This design was run with a modified .lib file in place of the original IHP SG13G2 PDK's. Gate delays, capacitances and power were changed (see the excerpt below), so these are not the results of the original IHP SG13G2. The PDK's .lef, .gds and wire RC files are unchanged.

## config.mk

```make
export PLATFORM = ihp-sg13g2
export DESIGN_NAME = pulse_shaper
export DESIGN_NICKNAME = d
export VERILOG_FILES = /design/src/rtl/pulse_shaper.sv
export SDC_FILE = /design/constraint.sdc
export NUM_CORES = 1
export LEC_CHECK = 0
export BUFFER_PORTS_ARGS = -buffer_cell sg13g2_buf_4
export CAP_MARGIN = 15
export CORE_MARGIN = 24
export CORE_UTILIZATION = 31
export CTS_BUF_LIST = sg13g2_buf_4 sg13g2_buf_8
export DETAILED_ROUTE_END_ITERATION = 7
export GPL_TIMING_DRIVEN = 0
export LIB_FILES = /design/modified/sg13g2_stdcell_typ_1p20V_25C.lib
export PLACE_DENSITY = 0.6
export REMOVE_ABC_BUFFERS = 1
export SETUP_SLACK_MARGIN = 0.3
export SYNTH_ARGS = -nofsm -noshare
export SYNTH_HDL_FRONTEND = slang
export SYNTH_SLANG_ARGS = --single-unit
export TNS_END_PERCENT = 20
```

## constraint.sdc

```tcl
create_clock -name clk -period 2.8 [get_ports clk]
set_input_delay 0.42 -clock clk [delete_from_list [all_inputs] [get_ports clk]]
set_output_delay 0.42 -clock clk [all_outputs]
set_load 0.02 [all_outputs]
```

## src/rtl/pulse_shaper.sv

```systemverilog
// pulse_shaper: turns single-cycle trigger pulses into fixed-width high pulses, each followed by a guaranteed low gap.
// Optional trigger queueing is enabled by defining PULSE_SHAPER_QUEUE_EN; without it, early triggers are dropped.
module pulse_shaper #(
    parameter int CNT_W  = 8,
    parameter int PEND_W = 4
) (
    input  logic              clk,
    input  logic              resetn,
    input  logic              trig,
    input  logic [CNT_W-1:0]  hi_len,
    input  logic [CNT_W-1:0]  lo_len,
    output logic              dout,
    output logic              busy,
    output logic [PEND_W-1:0] pend,
    output logic              ovf
);

    typedef enum logic [1:0] {
        ST_IDLE = 2'd0,
        ST_HIGH = 2'd1,
        ST_GAP  = 2'd2
    } state_t;

    // A zero length is treated as one cycle, so the counter reload is max(len,1)-1.
    function automatic logic [CNT_W-1:0] len_load(input logic [CNT_W-1:0] len);
        logic [CNT_W-1:0] res;
        if (len == {CNT_W{1'b0}}) begin
            res = {CNT_W{1'b0}};
        end else begin
            res = len - CNT_W'(1);
        end
        return res;
    endfunction

    state_t             state_q, state_d;
    logic [CNT_W-1:0]   cnt_q, cnt_d;
    logic [CNT_W-1:0]   lo_lat_q, lo_lat_d;
    logic               dout_q, dout_d;
    logic               busy_q, busy_d;
    logic               ovf_q, ovf_d;

    logic               cnt_zero_s;
    logic               last_gap_s;
    logic               queue_req_s;
    logic               pend_nz_s;

    assign cnt_zero_s  = (cnt_q == {CNT_W{1'b0}});
    assign last_gap_s  = (state_q == ST_GAP) && cnt_zero_s;
    assign queue_req_s = trig && ((state_q == ST_HIGH) || ((state_q == ST_GAP) && !cnt_zero_s));

`ifdef PULSE_SHAPER_QUEUE_EN
    logic [PEND_W-1:0]  pend_q, pend_d;
    logic               pend_full_s;

    assign pend_nz_s   = (pend_q != {PEND_W{1'b0}});
    assign pend_full_s = (pend_q == {PEND_W{1'b1}});
    assign pend        = pend_q;
`else
    assign pend_nz_s   = 1'b0;
    assign pend        = {PEND_W{1'b0}};
`endif

    // State register.
    always_ff @(posedge clk) begin
        if (!resetn) begin
            state_q <= ST_IDLE;
        end else begin
            state_q <= state_d;
        end
    end

    // Next-state, counter and length-latch logic; a start event loads hi and captures lo together.
    always_comb begin
        state_d  = state_q;
        cnt_d    = cnt_q;
        lo_lat_d = lo_lat_q;
        case (state_q)
            ST_IDLE: begin
                if (trig) begin
                    state_d  = ST_HIGH;
                    cnt_d    = len_load(hi_len);
                    lo_lat_d = lo_len;
                end else begin
                    state_d  = ST_IDLE;
                end
            end
            ST_HIGH: begin
                if (cnt_zero_s) begin
                    state_d = ST_GAP;
                    cnt_d   = len_load(lo_lat_q);
                end else begin
                    state_d = ST_HIGH;
                    cnt_d   = cnt_q - CNT_W'(1);
                end
            end
            ST_GAP: begin
                if (!cnt_zero_s) begin
                    state_d = ST_GAP;
                    cnt_d   = cnt_q - CNT_W'(1);
                end else if (pend_nz_s || trig) begin
                    state_d  = ST_HIGH;
                    cnt_d    = len_load(hi_len);
                    lo_lat_d = lo_len;
                end else begin
                    state_d = ST_IDLE;
                end
            end
            default: begin
                state_d = ST_IDLE;
                cnt_d   = {CNT_W{1'b0}};
            end
        endcase
    end

    // Output decode plus pending-count bookkeeping for triggers that arrive while a pulse is in flight.
    always_comb begin
        dout_d = (state_d == ST_HIGH);
        busy_d = (state_d != ST_IDLE);
        ovf_d  = 1'b0;
`ifdef PULSE_SHAPER_QUEUE_EN
        pend_d = pend_q;
        if (queue_req_s) begin
            if (pend_full_s) begin
                ovf_d  = 1'b1;
                pend_d = pend_q;
            end else begin
                pend_d = pend_q + PEND_W'(1);
            end
        end else if (last_gap_s && pend_nz_s && !trig) begin
            pend_d = pend_q - PEND_W'(1);
        end else begin
            pend_d = pend_q;
        end
`else
        if (queue_req_s) begin
            ovf_d = 1'b1;
        end else begin
            ovf_d = 1'b0;
        end
`endif
    end

    // Datapath and output registers.
    always_ff @(posedge clk) begin
        if (!resetn) begin
            cnt_q    <= {CNT_W{1'b0}};
            lo_lat_q <= {CNT_W{1'b0}};
            dout_q   <= 1'b0;
            busy_q   <= 1'b0;
            ovf_q    <= 1'b0;
`ifdef PULSE_SHAPER_QUEUE_EN
            pend_q   <= {PEND_W{1'b0}};
`endif
        end else begin
            cnt_q    <= cnt_d;
            lo_lat_q <= lo_lat_d;
            dout_q   <= dout_d;
            busy_q   <= busy_d;
            ovf_q    <= ovf_d;
`ifdef PULSE_SHAPER_QUEUE_EN
            pend_q   <= pend_d;
`endif
        end
    end

    assign dout = dout_q;
    assign busy = busy_q;
    assign ovf  = ovf_q;

endmodule

```

## ihp-sg13g2_excerpts/config.mk

```make
# Some lines of ihp-sg13g2/config.mk
# A value set with ?= is a default, which the design's own settings replace.
export DONT_USE_CELLS += \
sg13g2_lgcp_1 \
sg13g2_sighold \
sg13g2_slgcp_1 \
sg13g2_dfrbp_2
export IO_PLACER_V ?= Metal2
export IO_PLACER_H ?= Metal3
export CORE_MARGIN ?= 17.5
export PLACE_DENSITY ?= 0.65
export MIN_ROUTING_LAYER    ?= Metal2
export MAX_ROUTING_LAYER    ?= Metal5
```

## ihp-sg13g2_excerpts/tech.lef

```lef
# Some lines of ihp-sg13g2/lef/sg13g2_tech.lef
LAYER Metal2
  TYPE ROUTING ;
  DIRECTION VERTICAL ;
  PITCH 0.48 ;
  WIDTH 0.20 ;
END Metal2
LAYER Metal3
  TYPE ROUTING ;
  DIRECTION HORIZONTAL ;
  PITCH 0.42 ;
  WIDTH 0.20 ;
END Metal3
LAYER Metal4
  TYPE ROUTING ;
  DIRECTION VERTICAL ;
  PITCH 0.48 ;
  WIDTH 0.20 ;
END Metal4
LAYER Metal5
  TYPE ROUTING ;
  DIRECTION HORIZONTAL ;
  PITCH 0.42 ;
  WIDTH 0.20 ;
END Metal5
# Some lines of ihp-sg13g2/lef/sg13g2_stdcell.lef
SITE CoreSite
  CLASS CORE ;
  SIZE 0.48 BY 3.78 ;
END CoreSite
```

## ihp-sg13g2_excerpts/setRC.tcl

```tcl
# Some lines of ihp-sg13g2/setRC.tcl
# kohm/um and pF/um, for estimates until the routed wires are extracted.
set_layer_rc -layer Metal2 -resistance 2.53519E-03 -capacitance 1.69121E-04
set_layer_rc -layer Metal3 -resistance 1.54329E-03 -capacitance 1.82832E-04
set_layer_rc -layer Metal4 -resistance 6.31424E-04 -capacitance 1.66454E-04
set_layer_rc -layer Metal5 -resistance 6.84051E-04 -capacitance 8.57431E-05
set_wire_rc -signal -resistance 2.07259E-03 -capacitance 1.73072E-04
set_wire_rc -clock -resistance 2.48603E-03 -capacitance 1.44812E-04
```

## ihp-sg13g2_excerpts/modified/cells.lib

```liberty
/* modified .lib: these are not the original PDK's values */
/* Excerpt of the modified library that the flow read. It holds, for a selection of cell families,
   the type with the most total area after synthesis of run 1. It also covers part of the worst
   setup path after layout of run 1. Some of that path's arcs have their delay table, with only the
   index points near the path's slews and loads. The other tables are samples, cut to their first
   index points. Everything else is left out. */
/* /design/modified/sg13g2_stdcell_typ_1p20V_25C.lib (modified) */
library (sg13g2_stdcell_typ_1p20V_25C) {
  delay_model : table_lookup;
  capacitive_load_unit (1,pf);
  leakage_power_unit : "1pW";
  time_unit : "1ns";
  voltage_unit : "1V";
  input_threshold_pct_fall : 50;
  input_threshold_pct_rise : 50;
  nom_voltage : 1.2;
  output_threshold_pct_fall : 50;
  output_threshold_pct_rise : 50;
  slew_lower_threshold_pct_fall : 20;
  slew_lower_threshold_pct_rise : 20;
  slew_upper_threshold_pct_fall : 80;
  slew_upper_threshold_pct_rise : 80;
  power_lut_template (POWER_7x7ds1) {
    variable_1 : input_transition_time;
    variable_2 : total_output_net_capacitance;
  }
  lu_table_template (TIMING_DELAY_7x7ds1) {
    variable_1 : input_net_transition;
    variable_2 : total_output_net_capacitance;
  }
  power_lut_template (passive_POWER_7x1ds1) {
    variable_1 : input_transition_time;
  }
  cell (sg13g2_a21oi_1) {
    area : 9.072;
    cell_leakage_power : 44.646;
    pin (Y) {
      direction : "output";
      function : "!((A1*A2)+B1)";
      timing () {
        related_pin : "A2";
        timing_sense : negative_unate;
        timing_type : combinational;
        cell_rise (TIMING_DELAY_7x7ds1) {
          index_1 ("0.0186, 0.0966");
          index_2 ("0.001, 0.0234");
          values ( \
            "0.061539, 0.208825", \
            "0.0930994, 0.245993" \
          );
        }
      }
    }
    pin (A1) {
      direction : "input";
      capacitance : 0.0037674;
    }
    pin (A2) {
      direction : "input";
      capacitance : 0.00381186;
    }
    pin (B1) {
      direction : "input";
      capacitance : 0.00359786;
    }
  }
  cell (sg13g2_and2_1) {
    area : 9.072;
    cell_leakage_power : 75.6855;
    pin (X) {
      direction : "output";
      function : "(A*B)";
      timing () {
        related_pin : "B";
        timing_sense : positive_unate;
        timing_type : combinational;
        cell_rise (TIMING_DELAY_7x7ds1) {
          index_1 ("0.174, 0.3294");
          index_2 ("0.001, 0.0234");
          values ( \
            "0.183061, 0.288598", \
            "0.228363, 0.337661" \
          );
        }
      }
    }
    pin (A) {
      direction : "input";
      capacitance : 0.00358501;
    }
    pin (B) {
      direction : "input";
      capacitance : 0.00357593;
    }
  }
  cell (sg13g2_buf_1) {
    area : 7.2576;
    cell_leakage_power : 50.7458;
    pin (X) {
      direction : "output";
      function : "A";
      timing () {
        related_pin : "A";
        timing_sense : positive_unate;
        timing_type : combinational;
        cell_fall (TIMING_DELAY_7x7ds1) {
          index_1 ("0.0966, 0.174, 0.3294");
          index_2 ("0.0234, 0.039");
          values ( \
            "0.238788, 0.297503", \
            "0.27462, 0.333517", \
            "0.32691, 0.385647" \
          );
        }
      }
    }
    pin (A) {
      direction : "input";
      capacitance : 0.00221812;
    }
  }
  cell (sg13g2_dfrbpq_1) {
    area : 48.9888;
    cell_leakage_power : 209.312;
    pin (Q) {
      direction : "output";
      function : "IQ";
      timing () {
        related_pin : "CLK";
        timing_sense : non_unate;
        timing_type : rising_edge;
        cell_fall (TIMING_DELAY_7x7ds1) {
          index_1 ("0.0186, 0.0966, 0.174");
          index_2 ("0.0234, 0.039");
          values ( \
            "0.2844, 0.331474", \
            "0.33572, 0.38298", \
            "0.370066, 0.417274" \
          );
        }
      }
    }
    pin (CLK) {
      direction : "input";
      capacitance : 0.00312974;
      internal_power () {
        rise_power (passive_POWER_7x1ds1) {
          index_1 ("0.0186, 0.0966, 0.174");
          values ( \
            "0.00839557, 0.00810198, 0.00812204" \
          );
        }
      }
    }
    pin (D) {
      direction : "input";
      capacitance : 0.00160417;
    }
    pin (RESET_B) {
      direction : "input";
      capacitance : 0.00574793;
    }
    ff (IQ,IQN) {
      clear : "RESET_B'";
      clocked_on : "CLK";
      next_state : "D";
    }
  }
  cell (sg13g2_inv_1) {
    area : 5.4432;
    cell_leakage_power : 27.7214;
    pin (Y) {
      direction : "output";
      function : "!(A)";
      timing () {
        related_pin : "A";
        timing_sense : negative_unate;
        timing_type : combinational;
        cell_rise (TIMING_DELAY_7x7ds1) {
          index_1 ("0.0186, 0.0966");
          index_2 ("0.001, 0.0234, 0.039");
          values ( \
            "0.0215929, 0.0891417, 0.134544", \
            "0.0418251, 0.133748, 0.180959" \
          );
        }
      }
    }
    pin (A) {
      direction : "input";
      capacitance : 0.00312552;
    }
  }
  cell (sg13g2_mux2_1) {
    area : 18.144;
    cell_leakage_power : 125.633;
    pin (X) {
      direction : "output";
      function : "(!S*A0)+(S*A1)";
      timing () {
        related_pin : "A0";
        timing_sense : positive_unate;
        timing_type : combinational;
        cell_rise (TIMING_DELAY_7x7ds1) {
          index_1 ("0.0186, 0.0966, 0.174");
          index_2 ("0.001, 0.0234, 0.039");
          values ( \
            "0.10809, 0.204709, 0.265441", \
            "0.156678, 0.253753, 0.314617", \
            "0.189742, 0.288039, 0.349098" \
          );
        }
      }
      internal_power () {
        related_pin : "S";
        rise_power (POWER_7x7ds1) {
          index_1 ("0.0186, 0.0966");
          index_2 ("0.001, 0.0234, 0.039");
          values ( \
            "0.00789679, 0.00822791, 0.00825184", \
            "0.00781732, 0.00813166, 0.00818246" \
          );
        }
      }
    }
    pin (A0) {
      direction : "input";
      capacitance : 0.00280836;
    }
    pin (A1) {
      direction : "input";
      capacitance : 0.00291346;
    }
    pin (S) {
      direction : "input";
      capacitance : 0.00510081;
    }
  }
  cell (sg13g2_nand2_1) {
    area : 7.2576;
    cell_leakage_power : 32.4982;
    pin (Y) {
      direction : "output";
      function : "!(A*B)";
    }
    pin (A) {
      direction : "input";
      capacitance : 0.00297251;
    }
    pin (B) {
      direction : "input";
      capacitance : 0.00306746;
    }
  }
  cell (sg13g2_nand3_1) {
    area : 9.072;
    pin (Y) {
      direction : "output";
      function : "!(A*B*C)";
      timing () {
        related_pin : "A";
        timing_sense : negative_unate;
        timing_type : combinational;
        cell_fall (TIMING_DELAY_7x7ds1) {
          index_1 ("0.0966, 0.174");
          index_2 ("0.001, 0.0234");
          values ( \
            "0.0805279, 0.251814", \
            "0.0993345, 0.292702" \
          );
        }
      }
    }
    pin (A) {
      direction : "input";
      capacitance : 0.00296616;
    }
    pin (B) {
      direction : "input";
      capacitance : 0.00309977;
    }
    pin (C) {
      direction : "input";
      capacitance : 0.00306855;
    }
  }
  cell (sg13g2_nor3_1) {
    area : 9.072;
    cell_leakage_power : 35.1811;
    pin (Y) {
      direction : "output";
      function : "!(A+B+C)";
      timing () {
        related_pin : "A";
        timing_sense : negative_unate;
        timing_type : combinational;
        cell_rise (TIMING_DELAY_7x7ds1) {
          index_1 ("0.0186, 0.0966, 0.174");
          index_2 ("0.001, 0.0234");
          values ( \
            "0.0990289, 0.355527", \
            "0.132019, 0.390849", \
            "0.152054, 0.418841" \
          );
        }
      }
    }
    pin (A) {
      direction : "input";
      capacitance : 0.00442614;
    }
    pin (B) {
      direction : "input";
      capacitance : 0.00444272;
    }
    pin (C) {
      direction : "input";
      capacitance : 0.00426118;
    }
  }
  cell (sg13g2_o21ai_1) {
    area : 9.072;
    cell_leakage_power : 68.3856;
    pin (Y) {
      direction : "output";
      function : "!((A1+A2)*B1)";
      timing () {
        related_pin : "A1";
        timing_sense : negative_unate;
        timing_type : combinational;
        cell_rise (TIMING_DELAY_7x7ds1) {
          index_1 ("0.174, 0.3294, 0.6408");
          index_2 ("0.001, 0.0234, 0.039");
          values ( \
            "0.118439, 0.295116, 0.407471", \
            "0.145787, 0.347902, 0.464975", \
            "0.184144, 0.435794, 0.567555" \
          );
        }
      }
      internal_power () {
        related_pin : "B1";
        rise_power (POWER_7x7ds1) {
          index_1 ("0.0186, 0.0966");
          index_2 ("0.001, 0.0234, 0.039");
          values ( \
            "0.00134639, 0.00175468, 0.00174862", \
            "0.00122446, 0.00156704, 0.00159802" \
          );
        }
      }
    }
    pin (A1) {
      direction : "input";
      capacitance : 0.00350641;
    }
    pin (A2) {
      direction : "input";
      capacitance : 0.00347422;
    }
    pin (B1) {
      direction : "input";
      capacitance : 0.00333802;
    }
  }
  cell (sg13g2_or4_1) {
    area : 14.5152;
    cell_leakage_power : 59.5723;
    pin (X) {
      direction : "output";
      function : "(A+B+C+D)";
      timing () {
        related_pin : "A";
        timing_sense : positive_unate;
        timing_type : combinational;
        cell_fall (TIMING_DELAY_7x7ds1) {
          index_1 ("0.0186, 0.0966, 0.174");
          index_2 ("0.001, 0.0234");
          values ( \
            "0.327932, 0.480994", \
            "0.374018, 0.527043", \
            "0.407262, 0.561389" \
          );
        }
      }
    }
    pin (A) {
      direction : "input";
      capacitance : 0.00307954;
    }
    pin (B) {
      direction : "input";
      capacitance : 0.00297161;
    }
    pin (C) {
      direction : "input";
      capacitance : 0.00293262;
    }
    pin (D) {
      direction : "input";
      capacitance : 0.00283493;
    }
  }
  cell (sg13g2_tiehi) {
    area : 7.2576;
    cell_leakage_power : 42.3883;
    pin (L_HI) {
      direction : "output";
      function : "1";
    }
  }
  cell (sg13g2_xnor2_1) {
    area : 14.5152;
    cell_leakage_power : 87.6452;
    pin (Y) {
      direction : "output";
      function : "!(A^B)";
      timing () {
        related_pin : "A";
        timing_sense : non_unate;
        timing_type : combinational;
        cell_rise (TIMING_DELAY_7x7ds1) {
          index_1 ("0.0186, 0.0966, 0.174");
          index_2 ("0.001, 0.0234, 0.039");
          values ( \
            "0.0897536, 0.307585, 0.455973", \
            "0.135197, 0.360662, 0.50965", \
            "0.163428, 0.406506, 0.556781" \
          );
        }
      }
    }
    pin (A) {
      direction : "input";
      capacitance : 0.00770185;
    }
    pin (B) {
      direction : "input";
      capacitance : 0.00697098;
    }
  }
}
```

Results with the modified .lib:
After elaboration in Yosys (flattened, before gate mapping)
Cells that the tools add are included.
Widths: inputs -> output; s select.
Storage, ports and cells
  flip-flop bits (word level): 21
  output and inout bits: 7
Cells by class
  add/subtract/negate cells: 3
  eq/ne operators: 4
  muxes and demuxes: 14
  reductions and logical operators: 11
Operators by type and width (count)
  $mux 8: 7
  $logic_not 8->1: 3
  $pmux 8 s3: 1
  $sub 8x1->8 const B: 3
  $pmux 8 s2: 1
  $pmux 2 s3: 1
  $eq 2x1->1 const B: 2
  $mux 2: 2
  $reduce_bool 2->1: 2
  $eq 2x2->1 const B: 1
  $logic_and 1x1->1: 2
  $logic_not 2->1: 1
  $mux 1: 2
  $ne 2x2->1 const B: 1
  $reduce_and 2->1: 1
  $logic_not 1->1: 1
  $logic_or 1x1->1: 1

Depth between registers and ports, before layout
Gate-level depths: netlist of run 1.
  depth after elaboration: 6
  mapped depth: 7

Least setup slack after synthesis of run 1
OpenSTA, ideal clock, no wires.
  kind: reg-to-reg
  start: register cnt_q[0]
  end: register lo_lat_q[4]
  setup time: 168 ps
  arrival: 1737 ps
  data required time: 2632 ps
  slack: 895 ps
  cell stages (with the launch flop): 8
  path buffers: 2
  cells stage by stage: dfrbpq_1 -> or4_1 -> buf_4 -> o21ai_1 -> nand3_1 -> buf_4 -> mux2_1 -> and2_1
Between the ends
  longest elaborated chain between the ends: 3
RTL lines
  from (decl): RTL line 36  | logic [CNT_W-1:0] cnt_q, cnt_d;
  from (signal assigned): RTL line 146  | cnt_q <= {CNT_W{1'b0}};
  from (signal assigned): RTL line 155  | cnt_q <= cnt_d;
  $logic_not 8->1: RTL line 47  | assign cnt_zero_s = (cnt_q == {CNT_W{1'b0}});
  $ne 2x2->1 (no source line)
  $reduce_and 2->1 (no source line)
  to (signal assigned): RTL line 147  | lo_lat_q <= {CNT_W{1'b0}};
  to (signal assigned): RTL line 156  | lo_lat_q <= lo_lat_d;
  to (decl): RTL line 37  | logic [CNT_W-1:0] lo_lat_q, lo_lat_d;
Every way passes these cells.
A chain may end at the register's enable or synchronous reset.

Final worst setup path of run 1
  start: register cnt_q[0]
  end: register cnt_q[5]
Between the ends
  longest elaborated chain between the ends: 3
  elaborated cells between the ends (all ways): 5
RTL lines
  $sub 8x1->8 / $logic_not 8->1 (equally long branches): RTL line 93, 99, 47
  $mux 8, on equally long branches: RTL line 97, 88
  $pmux 8 s3 *: RTL line 77  | case (state_q)
Mark *: on every way between the ends. The rest lies on a longest branch, timed or not.

Use of the excerpt's cells after synthesis of run 1
Cells by type
  dfrbpq_1: count 20, area 979.8 um^2
  mux2_1: count 11, area 199.6 um^2
  o21ai_1: count 15, area 136.1 um^2
  a21oi_1: count 13, area 117.9 um^2
  nor3_1: count 13, area 117.9 um^2
  and2_1: count 11, area 99.8 um^2
  or4_1: count 6, area 87.1 um^2
  buf_1: count 10, area 72.6 um^2
  nand2_1: count 8, area 58.1 um^2
  nand3_1: count 6, area 54.4 um^2
  xnor2_1: count 3, area 43.5 um^2
  inv_1: count 7, area 38.1 um^2
  tiehi: count 1, area 7.3 um^2
  types not in the excerpt (15): count 51, area 524.2 um^2
  total: count 175, area 2536.3 um^2

Slew, load and delay along the final worst setup path of run 1
Extracted parasitics: loads include the wires, and delays are computed at the effective capacitance, not at the whole load.
Start of the path
  kind: reg-to-reg
  launch clock arrival: 0.3381 ns
Arc by arc
  dfrbpq_1: pins CLK -> Q, transitions rise -> fall, input wire delay 0.0000 ns, slew at the input 0.0683 ns, fanout 6, load capacitance 0.0300 pF, arc delay 0.3368 ns
  or4_1: pins A -> X, transitions fall -> fall, input wire delay 0.0003 ns, slew at the input 0.1324 ns, fanout 2, load capacitance 0.0093 pF, arc delay 0.4462 ns
  buf_1: pins A -> X, transitions fall -> fall, input wire delay 0.0001 ns, slew at the input 0.1065 ns, fanout 8, load capacitance 0.0351 pF, arc delay 0.2871 ns
  o21ai_1: pins A1 -> Y, transitions fall -> rise, input wire delay 0.0002 ns, slew at the input 0.1919 ns, fanout 4, load capacitance 0.0190 pF, arc delay 0.2654 ns
  and2_1: pins B -> X, transitions rise -> rise, input wire delay 0.0001 ns, slew at the input 0.2342 ns, fanout 3, load capacitance 0.0216 pF, arc delay 0.2987 ns
  buf_4: pins A -> X, transitions rise -> rise, input wire delay 0.0002 ns, slew at the input 0.1487 ns, fanout 8, load capacitance 0.0454 pF, arc delay 0.2852 ns
  nand3_1: pins A -> Y, transitions rise -> fall, input wire delay 0.0010 ns, slew at the input 0.1070 ns, fanout 1, load capacitance 0.0054 pF, arc delay 0.1175 ns
  a21oi_1: pins A2 -> Y, transitions fall -> rise, input wire delay 0.0001 ns, slew at the input 0.0930 ns, fanout 1, load capacitance 0.0029 pF, arc delay 0.1044 ns
At the end point
  arrival: 2.4814 ns
  data required time: 2.9590 ns
  slack: 0.4776 ns

Results with the modified .lib:
==> results of run 1 <==
-- final timing paths --
| check | cells after the start | slack (ps) | from | to |
|---|---|---|---|---|
| min | 3 | 480 | lo_len[6] | lo_lat_q[6] |
| max | 7 | 480 | cnt_q[0] | cnt_q[5] |
| max reg2reg | 7 | 480 | cnt_q[0] | cnt_q[5] |
| min reg2reg | 4 | 590 | cnt_q[3] | cnt_q[3] |
-- through the flow --
stage	utilization	instances	total power [mW]	hold WS (ps)	worst slack, ps
floorplan	-	183	0.545	507	692
finish	0.386	217	0.771	478	478
detailed placement	0.373	211	0.622	567	316
global placement	0.367	204	0.611	546	386
CTS	0.385	217	0.773	464	330
global route	0.386	217	0.816	460	320
-- cell usage after synthesis, types with 4 or more instances --
cell / n
a21oi_1: 13
a22oi_1: 5
and2_1: 11
buf_1: 10
dfrbpq_1: 20
inv_1: 7
mux2_1: 11
nand2_1: 8
nand2b_1: 4
nand3_1: 6
nor2_1: 10
nor2b_1: 9
nor3_1: 13
nor4_1: 4
o21ai_1: 15
or2_1: 4
or4_1: 6
-- registers in the layout (all words and copies together), names as in the netlist --
signal,cells
lo_lat_q,8
state_q,2
busy,1
ovf,1
cnt_q,8
-- per-layer routing --
metal,GRT usage,vias to the layer above
Metal5,0,-
Metal4,0,0
Metal1,-,688
Metal3,0.0597,4
Metal2,0.0835,507
-- kinds of logic after synthesis --
kind of cell / share of synthesized area
AOI/OAI and AO/OA: 0.138
xor gates and xnor gates: 0.0343
buffers and inverters: 0.0644
DFF: 0.386
muxes: 0.0787
other: 0.00572
and+or+nand+nor: 0.293
-- final cells by class --
| type | count | area, sq um |
|---|---|---|
| Clock buffer | 5 | 72.6 |
| Fill cell | 528 | 4820 |
| Inverter | 7 | 38.1 |
| Multi-Input combinational cell | 132 | 1380 |
| Sequential cell | 20 | 980 |
| Tie cell | 24 | 174 |
| Timing Repair Buffer | 29 | 386 |
-- worst register-to-register path: stages, from the launching register on --
cell and delay (ps):
dfrbpq_1 340, or4_1 450, buf_1 290, o21ai_1 270, and2_1 300, buf_4 290, nand3_1 120, a21oi_1 100
-- power groups by stage --
stage               clock network [mW]  registers (mW)  logic, mW
finish                           0.145           0.367      0.259
global route                     0.159           0.372      0.285
CTS                              0.151           0.367      0.255
detailed placement                   0           0.373      0.248
global placement                     0           0.372      0.239
floorplan                            0           0.368      0.177
-- repair_timing --
item,4_1_cts,5_1_grt
endpoints found under the setup margin,8,8
setup buffers,1,0
gates resized for setup,0,2
pin swaps,1,0
endpoints found under the hold margin,0,0
==> Flow_metrics.wiki, run 1 <==
{| class="wikitable"
! Metric !! Value
|-
| Result of the run || completed
|-
| Maximum buffer depth of the clock tree || 2
|-
| Detail-routed via count per cell || 5.53
|-
| DP Wirelength || 3.73 mm
|-
| Period Utilization, post-route || 0.829
|-
| Initial core utilization || 0.323
|-
| Number of global-route vias before repair || 1249
|-
| Post-synthesis instance area || 0.00254 sq mm
|-
| Final antenna-violating net count || 0
|-
| Critical path's top delay family || simple AND/OR/NAND/NOR gates
|-
| Endpoint kind of the worst setup timing path || register
|-
| Total of flip-flops plus latches after synthesis || 20
|-
| Setup Skew || 9.55 ps
|-
| Unrepaired setup endpoints after global routing || no
|-
| Detailed Routing Iterations Pass 1 || 4
|-
| GRT Overall Usage || 0.0352
|-
| Dominant synthesized flop cell || dfrbpq_1
|-
| Category of the worst setup path launch point || register
|-
| Hold Violations, Final || 0
|-
| Uppermost routed layer || Metal4
|-
| Fraction of synthesized cell area taken by the top area cell type || 0.386
|-
| Min Tclk post-route || 2320 ps
|-
| Nets || 238
|-
| Cell leakage power || 216 nW
|-
| Highest net fanout along the worst path || 8
|-
| Overall die height || 138 um
|-
| Iteration-0 DRC Markers || 105
|-
| Pin count of the biggest net entering global routing || 9
|-
| Post-synthesis to final-layout area growth || 19.5%
|-
| Clock power frac || 0.188
|-
| Pins Over Slew Limit || 0
|-
| Inserted tap cell count || 0
|-
| Clock Root Buffer || buf_4
|-
| Post-route design area || 0.00303 sq mm
|-
| Leading cell type in the layout, fill and taps excluded || buf_4
|-
| Ratio of total power to cell area || 254 mW/mm^2
|-
| WS Path Type || register to register
|-
| Sequential group share of total power || 0.476
|-
| Worst Tran Pin Value || 424 ps
|-
| TritonCTS buffer count || 5
|-
| Cell type contributing the most total cell area after synthesis || dfrbpq_1
|-
| Length of routed Metal3 wiring || 2.32 mm
|-
| Final TNS setup || 0 ps
|-
| Core Rows || 23
|-
| Overall die width || 138 um
|-
| Worst path required time || 2960 ps
|-
| Share of layout cells above drive strength 1 || 0.134
|-
| Area inside the core boundary || 0.00785 sq mm
|-
| Min-delay worst type || input port to register
|-
| Clock tree from TritonCTS || built
|-
| Antenna violations before repair || 0
|-
| Maximum resistive drop on vdd || 0.00368 V
|-
| Setup violators final || 0
|-
| Total cell area at the placement stage || 0.00293 sq mm
|-
| Worst skew pair latency || 350 ps
|-
| First-pass GRT wire length || 7.57 mm
|-
| Internal cell power || 0.532 mW
|-
| Number of sinks handled by clock tree synthesis || 20
|-
| Maximum single-stage delay on the critical path || 450 ps
|-
| Number of max-fanout violations in the final report || 0
|-
| Number of hold buffers added after cts || 0
|-
| Global-route congestion overflow total || 0
|-
| Biggest area contributors in the synthesized netlist || dfrbpq_1, mux2_1, o21ai_1, a21oi_1, nor3_1
|-
| Combinational group share of total power || 0.336
|-
| Routed WL per cell || 21.8 um
|-
| Net switching power || 0.238 mW
|-
| Placer congestion estimate || 0.507
|-
| Wirelength, routed || 4.73 mm
|-
| Ant. Diodes || 0
|-
| DR vias || 1199
|-
| Number of buffer cells added on primary ports || 21
|-
| Level count of the clock H-tree || 2
|-
| Routed Metal2 length || 2.38 mm
|-
| Number of top-level pins || 26
|-
| Library cell contributing the largest single delay on the critical path || or4_1
|-
| Mean instance size in the synthesized netlist || 14.5 sq um
|-
| Number of instances in the synthesized netlist || 175
|-
| Synth warnings || 1
|-
| Max Cap Violations || 0
|-
| Detailed-route DRC error count || 0
|-
| Ordered list of cells on the worst path || or4_1, buf_1, o21ai_1, and2_1, buf_4, nand3_1, a21oi_1
|-
| Achievable clock frequency || 431 MHz
|-
| Commonest cells after routing, fill and taps aside || buf_4, dfrbpq_1, tiehi
|-
| Metal4 routed wirelength || 36 um
|-
| Net switching fraction of the power || 0.309
|-
| Endpoint arrival time on the critical path || 2480 ps
|-
| Critical path buffer and inverter count || 2
|-
| Count of different cell masters after synthesis || 28
|-
| Seq/Total Area, Yosys || 0.386
|-
| Worst slew slack as a fraction of its limit || 0.831
|-
| Die area || 0.0192 sq mm
|-
| Clock-pin slew on the worst setup and hold paths || 70 ps
|}
No activity file was read; power rests on OpenSTA's default activity.
==> run 2: changes to the inputs <==
PLACE_DENSITY = 0.62   (was 0.6)
clock period = 1.9 ns   (was 2.8 ns; I/O delays follow)
Results with the modified .lib:
==> Flow_metrics.wiki, run 2 (synthesis gave the netlist of run 1 again) <==
{| class="wikitable"
! Metric !! Value
|-
| Result of the run || finished, violations left
|-
| Failing checks || setup timing
|-
| Pins Over Slew Limit || 0
|-
| WS Path Type || register to register
|-
| Setup Skew || 5.76 ps
|-
| Final TNS setup || -627 ps
|-
| Achievable clock frequency || 503 MHz
|-
| TritonCTS buffer count || 5
|-
| Clock-pin slew on the worst setup and hold paths || 70 ps
|-
| Maximum single-stage delay on the critical path || 420 ps
|-
| Period Utilization, post-route || 1.05
|-
| First-pass GRT wire length || 7.89 mm
|-
| Placement Setup Slack || -584 ps
|-
| GRT Metal3 Usage || 0.0597
|-
| Category of the worst setup path launch point || register
|-
| Setup violators final || 13
|-
| Core Rows || 23
|-
| Metal4 layer usage reported by global route || 0
|-
| Net switching power || 0.366 mW
|-
| Hold Violations, Final || 0
|-
| Number of hold buffers added after cts || 0
|-
| Cell leakage power || 211 nW
|-
| Placer congestion estimate || 0.505
|-
| Min Tclk post-route || 1990 ps
|-
| Library cell contributing the largest single delay on the critical path || or4_1
|-
| Clock Root Buffer || buf_4
|-
| GR Util Metal2 || 0.0901
|-
| Detail-routed via count per cell || 5.55
|-
| Highest net fanout along the worst path || 8
|-
| Peak-usage layer in the global routing report || Metal2
|-
| Number of sinks handled by clock tree synthesis || 20
|-
| DP Wirelength || 3.72 mm
|-
| Number of max-fanout violations in the final report || 0
|-
| Inserted tap cell count || 0
|-
| Iteration-0 DRC Markers || 92
|-
| Overall die width || 138 um
|-
| Reg-to-reg critical path endpoint || lo_lat_q[5]
|-
| Sequential group share of total power || 0.445
|-
| Startpoint of the lowest-slack register-to-register path || cnt_q[0]
|-
| Worst skew pair latency || 350 ps
|-
| Ratio of total power to cell area || 384 mW/mm^2
|-
| Fin worst setup slack || -87.0 ps
|-
| Pin count of the biggest net entering global routing || 9
|-
| Critical path buffer and inverter count || 2
|-
| Clock tree from TritonCTS || built
|-
| Number of global-route vias before repair || 1309
|-
| Critical path origin || cnt_q[0]
|-
| Endpoint arrival time on the critical path || 2180 ps
|-
| Number of buffer cells added on primary ports || 21
|-
| Unrepaired setup endpoints after global routing || yes
|-
| Leading cell type in the layout, fill and taps excluded || buf_4
|-
| Internal cell power || 0.835 mW
|-
| Commonest cells after routing, fill and taps aside || buf_4, tiehi, dfrbpq_1
|-
| GRT Overall Usage || 0.0366
|-
| Antenna violations before repair || 0
|-
| Min-delay worst type || input port to register
|-
| DR vias || 1255
|-
| Detailed Routing Iterations Pass 1 || 4
|-
| Net switching fraction of the power || 0.304
|-
| Combinational group share of total power || 0.373
|-
| Ordered list of cells on the worst path || or4_1, buf_8, o21ai_1, nand3_1, buf_8, mux2_1, and2_1
|-
| Endpoint kind of the worst setup timing path || register
|-
| Count of cells along the worst register-to-register path || 7
|-
| Global-route congestion overflow total || 0
|-
| Overall Power || 1.20 mW
|-
| Level count of the clock H-tree || 2
|-
| Post-synthesis to final-layout area growth || 23.3%
|-
| Area inside the core boundary || 0.00785 sq mm
|-
| Maximum resistive drop on vdd || 0.00539 V
|-
| Largest registers || cnt_q: 8 flops, lo_lat_q: 8 flops, state_q: 2 flops
|-
| Total cell area at the placement stage || 0.00293 sq mm
|-
| Dpl cells || 211
|-
| Final antenna-violating net count || 0
|-
| Number of top-level pins || 26
|-
| Worst Tran Pin Value || 489 ps
|-
| Routed WL per cell || 21.3 um
|-
| Flop-to-flop setup slack || -90 ps
|-
| Die area || 0.0192 sq mm
|-
| Worst slew slack as a fraction of its limit || 0.805
|-
| Worst path required time || 2090 ps
|-
| Share of layout cells above drive strength 1 || 0.150
|-
| Initial core utilization || 0.323
|-
| Number of cells in the finished layout apart from fillers || 226
|-
| Detailed-route DRC error count || 0
|-
| Post-route design area || 0.00313 sq mm
|-
| Nets || 247
|-
| Max Cap Violations || 0
|-
| Number of inserted filler cells in the final layout || 519
|-
| Critical path's top delay family || simple AND/OR/NAND/NOR gates
|-
| Maximum buffer depth of the clock tree || 2
|-
| Overall die height || 138 um
|-
| Ant. Diodes || 0
|-
| Wirelength, routed || 4.82 mm
|-
| Clock power frac || 0.182
|-
| Path length in cells of the critical path || 7
|-
| Critical Path End || lo_lat_q[5]
|-
| Cell repeated most along the worst path || buf_8
|}
## run 2: metal layers
metal | wire length, um | share of wire
Metal2 | 2480 | 0.51
Metal4 | 41 | 0.0085
Metal3 | 2300 | 0.48
Metal5 | 0 | 0
## run 2: worst min path at each step
| stage | from | endpoint | slack [ps] | cells past startpoint |
|---|---|---|---|---|
| 6_report | lo_len[3] | lo_lat_q[3] | 340 | 3 |
| 5_1_grt | lo_len[1] | lo_lat_q[1] | 320 | 3 |
| 4_1_cts | lo_len[3] | lo_lat_q[3] | 330 | 3 |
| 3_5_place_dp | cnt_q[3] | cnt_q[3] | 550 | 4 |
| 3_3_place_gp | cnt_q[3] | cnt_q[3] | 550 | 4 |
| 2_1_floorplan | resetn | busy | 410 | 1 |
## run 2: worst register-to-register path, stage delays in order, from the launching register on
cell	delay, ps
dfrbpq_2	280
or4_1	420
buf_8	190
o21ai_1	170
nand3_1	180
buf_8	240
mux2_1	210
and2_1	140
## run 2: area by class of cell
class	count	area [sq um]	share of cell area
multi-input combinational	132	1380	0.442
sequential	20	983	0.314
timing repair buffer	38	477	0.153
tie	24	174	0.0557
clock buffer	5	72.6	0.0232
inverter	7	38.1	0.0122
## run 2: through the flow
step,util,hold WS [ps]
after floorplan,-,407
after global placement,0.367,547
after detailed placement,0.373,552
after CTS,0.399,328
after global routing,0.399,317
final,0.399,335
## run 2: power groups by stage
stage,clock network [mW],logic [mW],registers (mW)
after global placement,0,0.351,0.548
after floorplan,0,0.261,0.542
final,0.218,0.448,0.534
after global routing,0.239,0.495,0.542
after CTS,0.225,0.445,0.534
after detailed placement,0,0.364,0.550
## run 2: repair_timing
item	4_1_cts	5_1_grt
endpoints found under the hold margin	0	0
setup endpoints to repair	20	20
pin swaps	7	3
resized for setup	10	0
setup buffers	10	0
==> run 3: changes to the inputs <==
BUFFER_PORTS_ARGS = unset   (was -buffer_cell sg13g2_buf_4)
DONT_BUFFER_PORTS = 1   (was unset)
HOLD_SLACK_MARGIN = 0.02   (was unset)
PLACE_DENSITY = 0.5   (was 0.62)
Results with the modified .lib:
==> Flow_metrics.wiki, run 3 (synthesis gave the netlist of run 1 again) <==
{| class="wikitable"
! Metric !! Value
|-
| Instance count along the most critical hold path || 1
|-
| Post-synthesis to final-layout area growth || 11.6%
|-
| Overall die height || 138 um
|-
| Largest registers || cnt_q: 8 flops, lo_lat_q: 8 flops, state_q: 2 flops
|-
| Core Rows || 23
|-
| Number of sinks handled by clock tree synthesis || 20
|-
| Fin worst setup slack || -89.0 ps
|-
| WS Path Type || register to register
|-
| Unrepaired setup endpoints after global routing || yes
|-
| Worst min-delay path endpoint || busy
|-
| Category of the worst setup path launch point || register
|-
| Number of buffer cells added on primary ports || 0
|-
| DR vias || 1228
|-
| Routed WL per cell || 24.6 um
|-
| Cell leakage power || 224 nW
|-
| Clock-pin slew on the worst setup and hold paths || 80 ps
|-
| Level count of the clock H-tree || 2
|-
| Min-delay worst type || input port to register
|-
| Initial core utilization || 0.323
|-
| Share of layout cells above drive strength 1 || 0.0995
|-
| Inserted tap cell count || 0
|-
| Overall die width || 138 um
|-
| Count of cells along the worst register-to-register path || 7
|-
| Placer congestion estimate || 0.514
|-
| Iteration-0 DRC Markers || 80
|-
| Pin count of the biggest net entering global routing || 14
|-
| Achievable clock frequency || 503 MHz
|-
| Nets || 222
|-
| Area inside the core boundary || 0.00785 sq mm
|-
| Global-route congestion overflow total || 0
|-
| Number of max-fanout violations in the final report || 0
|-
| Number of global-route vias before repair || 1317
|-
| Final antenna-violating net count || 0
|-
| Clock tree from TritonCTS || built
|-
| Detail-routed via count per cell || 6.11
|-
| Startpoint of the lowest-slack register-to-register path || cnt_q[0]
|-
| Failing checks || setup timing
|-
| Post-route design area || 0.00283 sq mm
|-
| Maximum buffer depth of the clock tree || 2
|-
| Worst Hold Launch || resetn
|-
| Hold Violations, Final || 0
|-
| Leading cell type in the layout, fill and taps excluded || tiehi
|-
| Flop-to-flop setup slack || -90 ps
|-
| Worst Tran Pin Value || 417 ps
|-
| Endpoint arrival time on the critical path || 2180 ps
|-
| Setup Skew || 4.82 ps
|-
| Period Utilization, post-route || 1.05
|-
| Detailed-route DRC error count || 0
|-
| DP Wirelength || 3.71 mm
|-
| Min Tclk post-route || 1990 ps
|-
| Die area || 0.0192 sq mm
|-
| Pins Over Slew Limit || 0
|-
| Number of hold buffers added after cts || 0
|-
| Number of top-level pins || 26
|-
| Result of the run || finished, violations left
|-
| Commonest cells after routing, fill and taps aside || tiehi, o21ai_1, dfrbpq_1
|-
| GRT Overall Usage || 0.0369
|-
| Total cell area at the placement stage || 0.00259 sq mm
|-
| Worst path required time || 2090 ps
|-
| Max Cap Violations || 0
|-
| Critical path origin || cnt_q[0]
|-
| Detailed Routing Iterations Pass 1 || 4
|-
| Highest net fanout along the worst path || 8
|-
| Clock Root Buffer || buf_4
|-
| First-pass GRT wire length || 7.98 mm
|-
| Post-route core utilization || 0.361
|-
| Ant. Diodes || 0
|-
| Endpoint kind of the worst setup timing path || register
|-
| Antenna violations before repair || 0
|-
| Worst slew slack as a fraction of its limit || 0.834
|-
| Maximum resistive drop on vdd || 0.00144 V
|-
| Wirelength, routed || 4.95 mm
|-
| Setup violators final || 12
|-
| Reg-to-reg critical path endpoint || lo_lat_q[1]
|-
| Worst skew pair latency || 340 ps
|-
| Ratio of total power to cell area || 417 mW/mm^2
|-
| TritonCTS buffer count || 5
|}
[run 3: timing repair]
action                                  CTS  global route
pin swaps                                20             8
endpoints found under the setup margin   20            20
setup buffers                            10             0
gates resized for setup                  14             4
[run 3: area by class of cell]
type	count	area, sq um
clock buffer	5	72.6
fill	534	5020
inverter	7	38.1
multi-input combinational	132	1390
sequential	20	991
tie	24	174
timing repair buffer	13	161
[run 3: worst max path at each step]
stage / end / depth (start not counted)
after floorplan: lo_lat_q[4] / 5
after global placement: lo_lat_q[1] / 5
after detailed placement: lo_lat_q[3] / 6
after CTS: lo_lat_q[3] / 7
after global routing: lo_lat_q[3] / 7
final: lo_lat_q[1] / 7
[run 3: power breakdown]
group	internal, mW	switching [mW]	total [mW]
Clock	0.117	0.103	0.220
Sequential	0.494	0.0502	0.544
Combinational	0.208	0.207	0.415
Total	0.818	0.361	1.18
[run 3: critical path, stage by stage (launching register included)]
cell      delay [ps]
dfrbpq_2         280
or4_1            420
buf_8            190
o21ai_1          190
nand3_1          190
buf_8            220
mux2_1           200
and2_1           140
[run 3: metrics by stage]
| step | total power, mW | instances | setup TNS [ps] | hold slack, ps | worst slack [ps] |
|---|---|---|---|---|---|
| 2_1_floorplan | 0.803 | 183 | -1710 | 407 | -208 |
| 3_3_place_gp | 0.858 | 183 | -6340 | 422 | -498 |
| 3_5_place_dp | 0.872 | 186 | -9210 | 422 | -621 |
| 4_1_cts | 1.18 | 201 | -402 | 45.5 | -53.2 |
| 5_1_grt | 1.25 | 201 | -2430 | 27.2 | -183 |
| 6_report | 1.18 | 201 | -711 | 48.8 | -89.0 |
[run 3: metal layers]
layer,wire [um],GRT usage,up-vias
Metal1,-,-,655
Metal2,2460,0.0839,553
Metal3,2430,0.0654,18
Metal4,50,0,2
Metal5,4,0,-
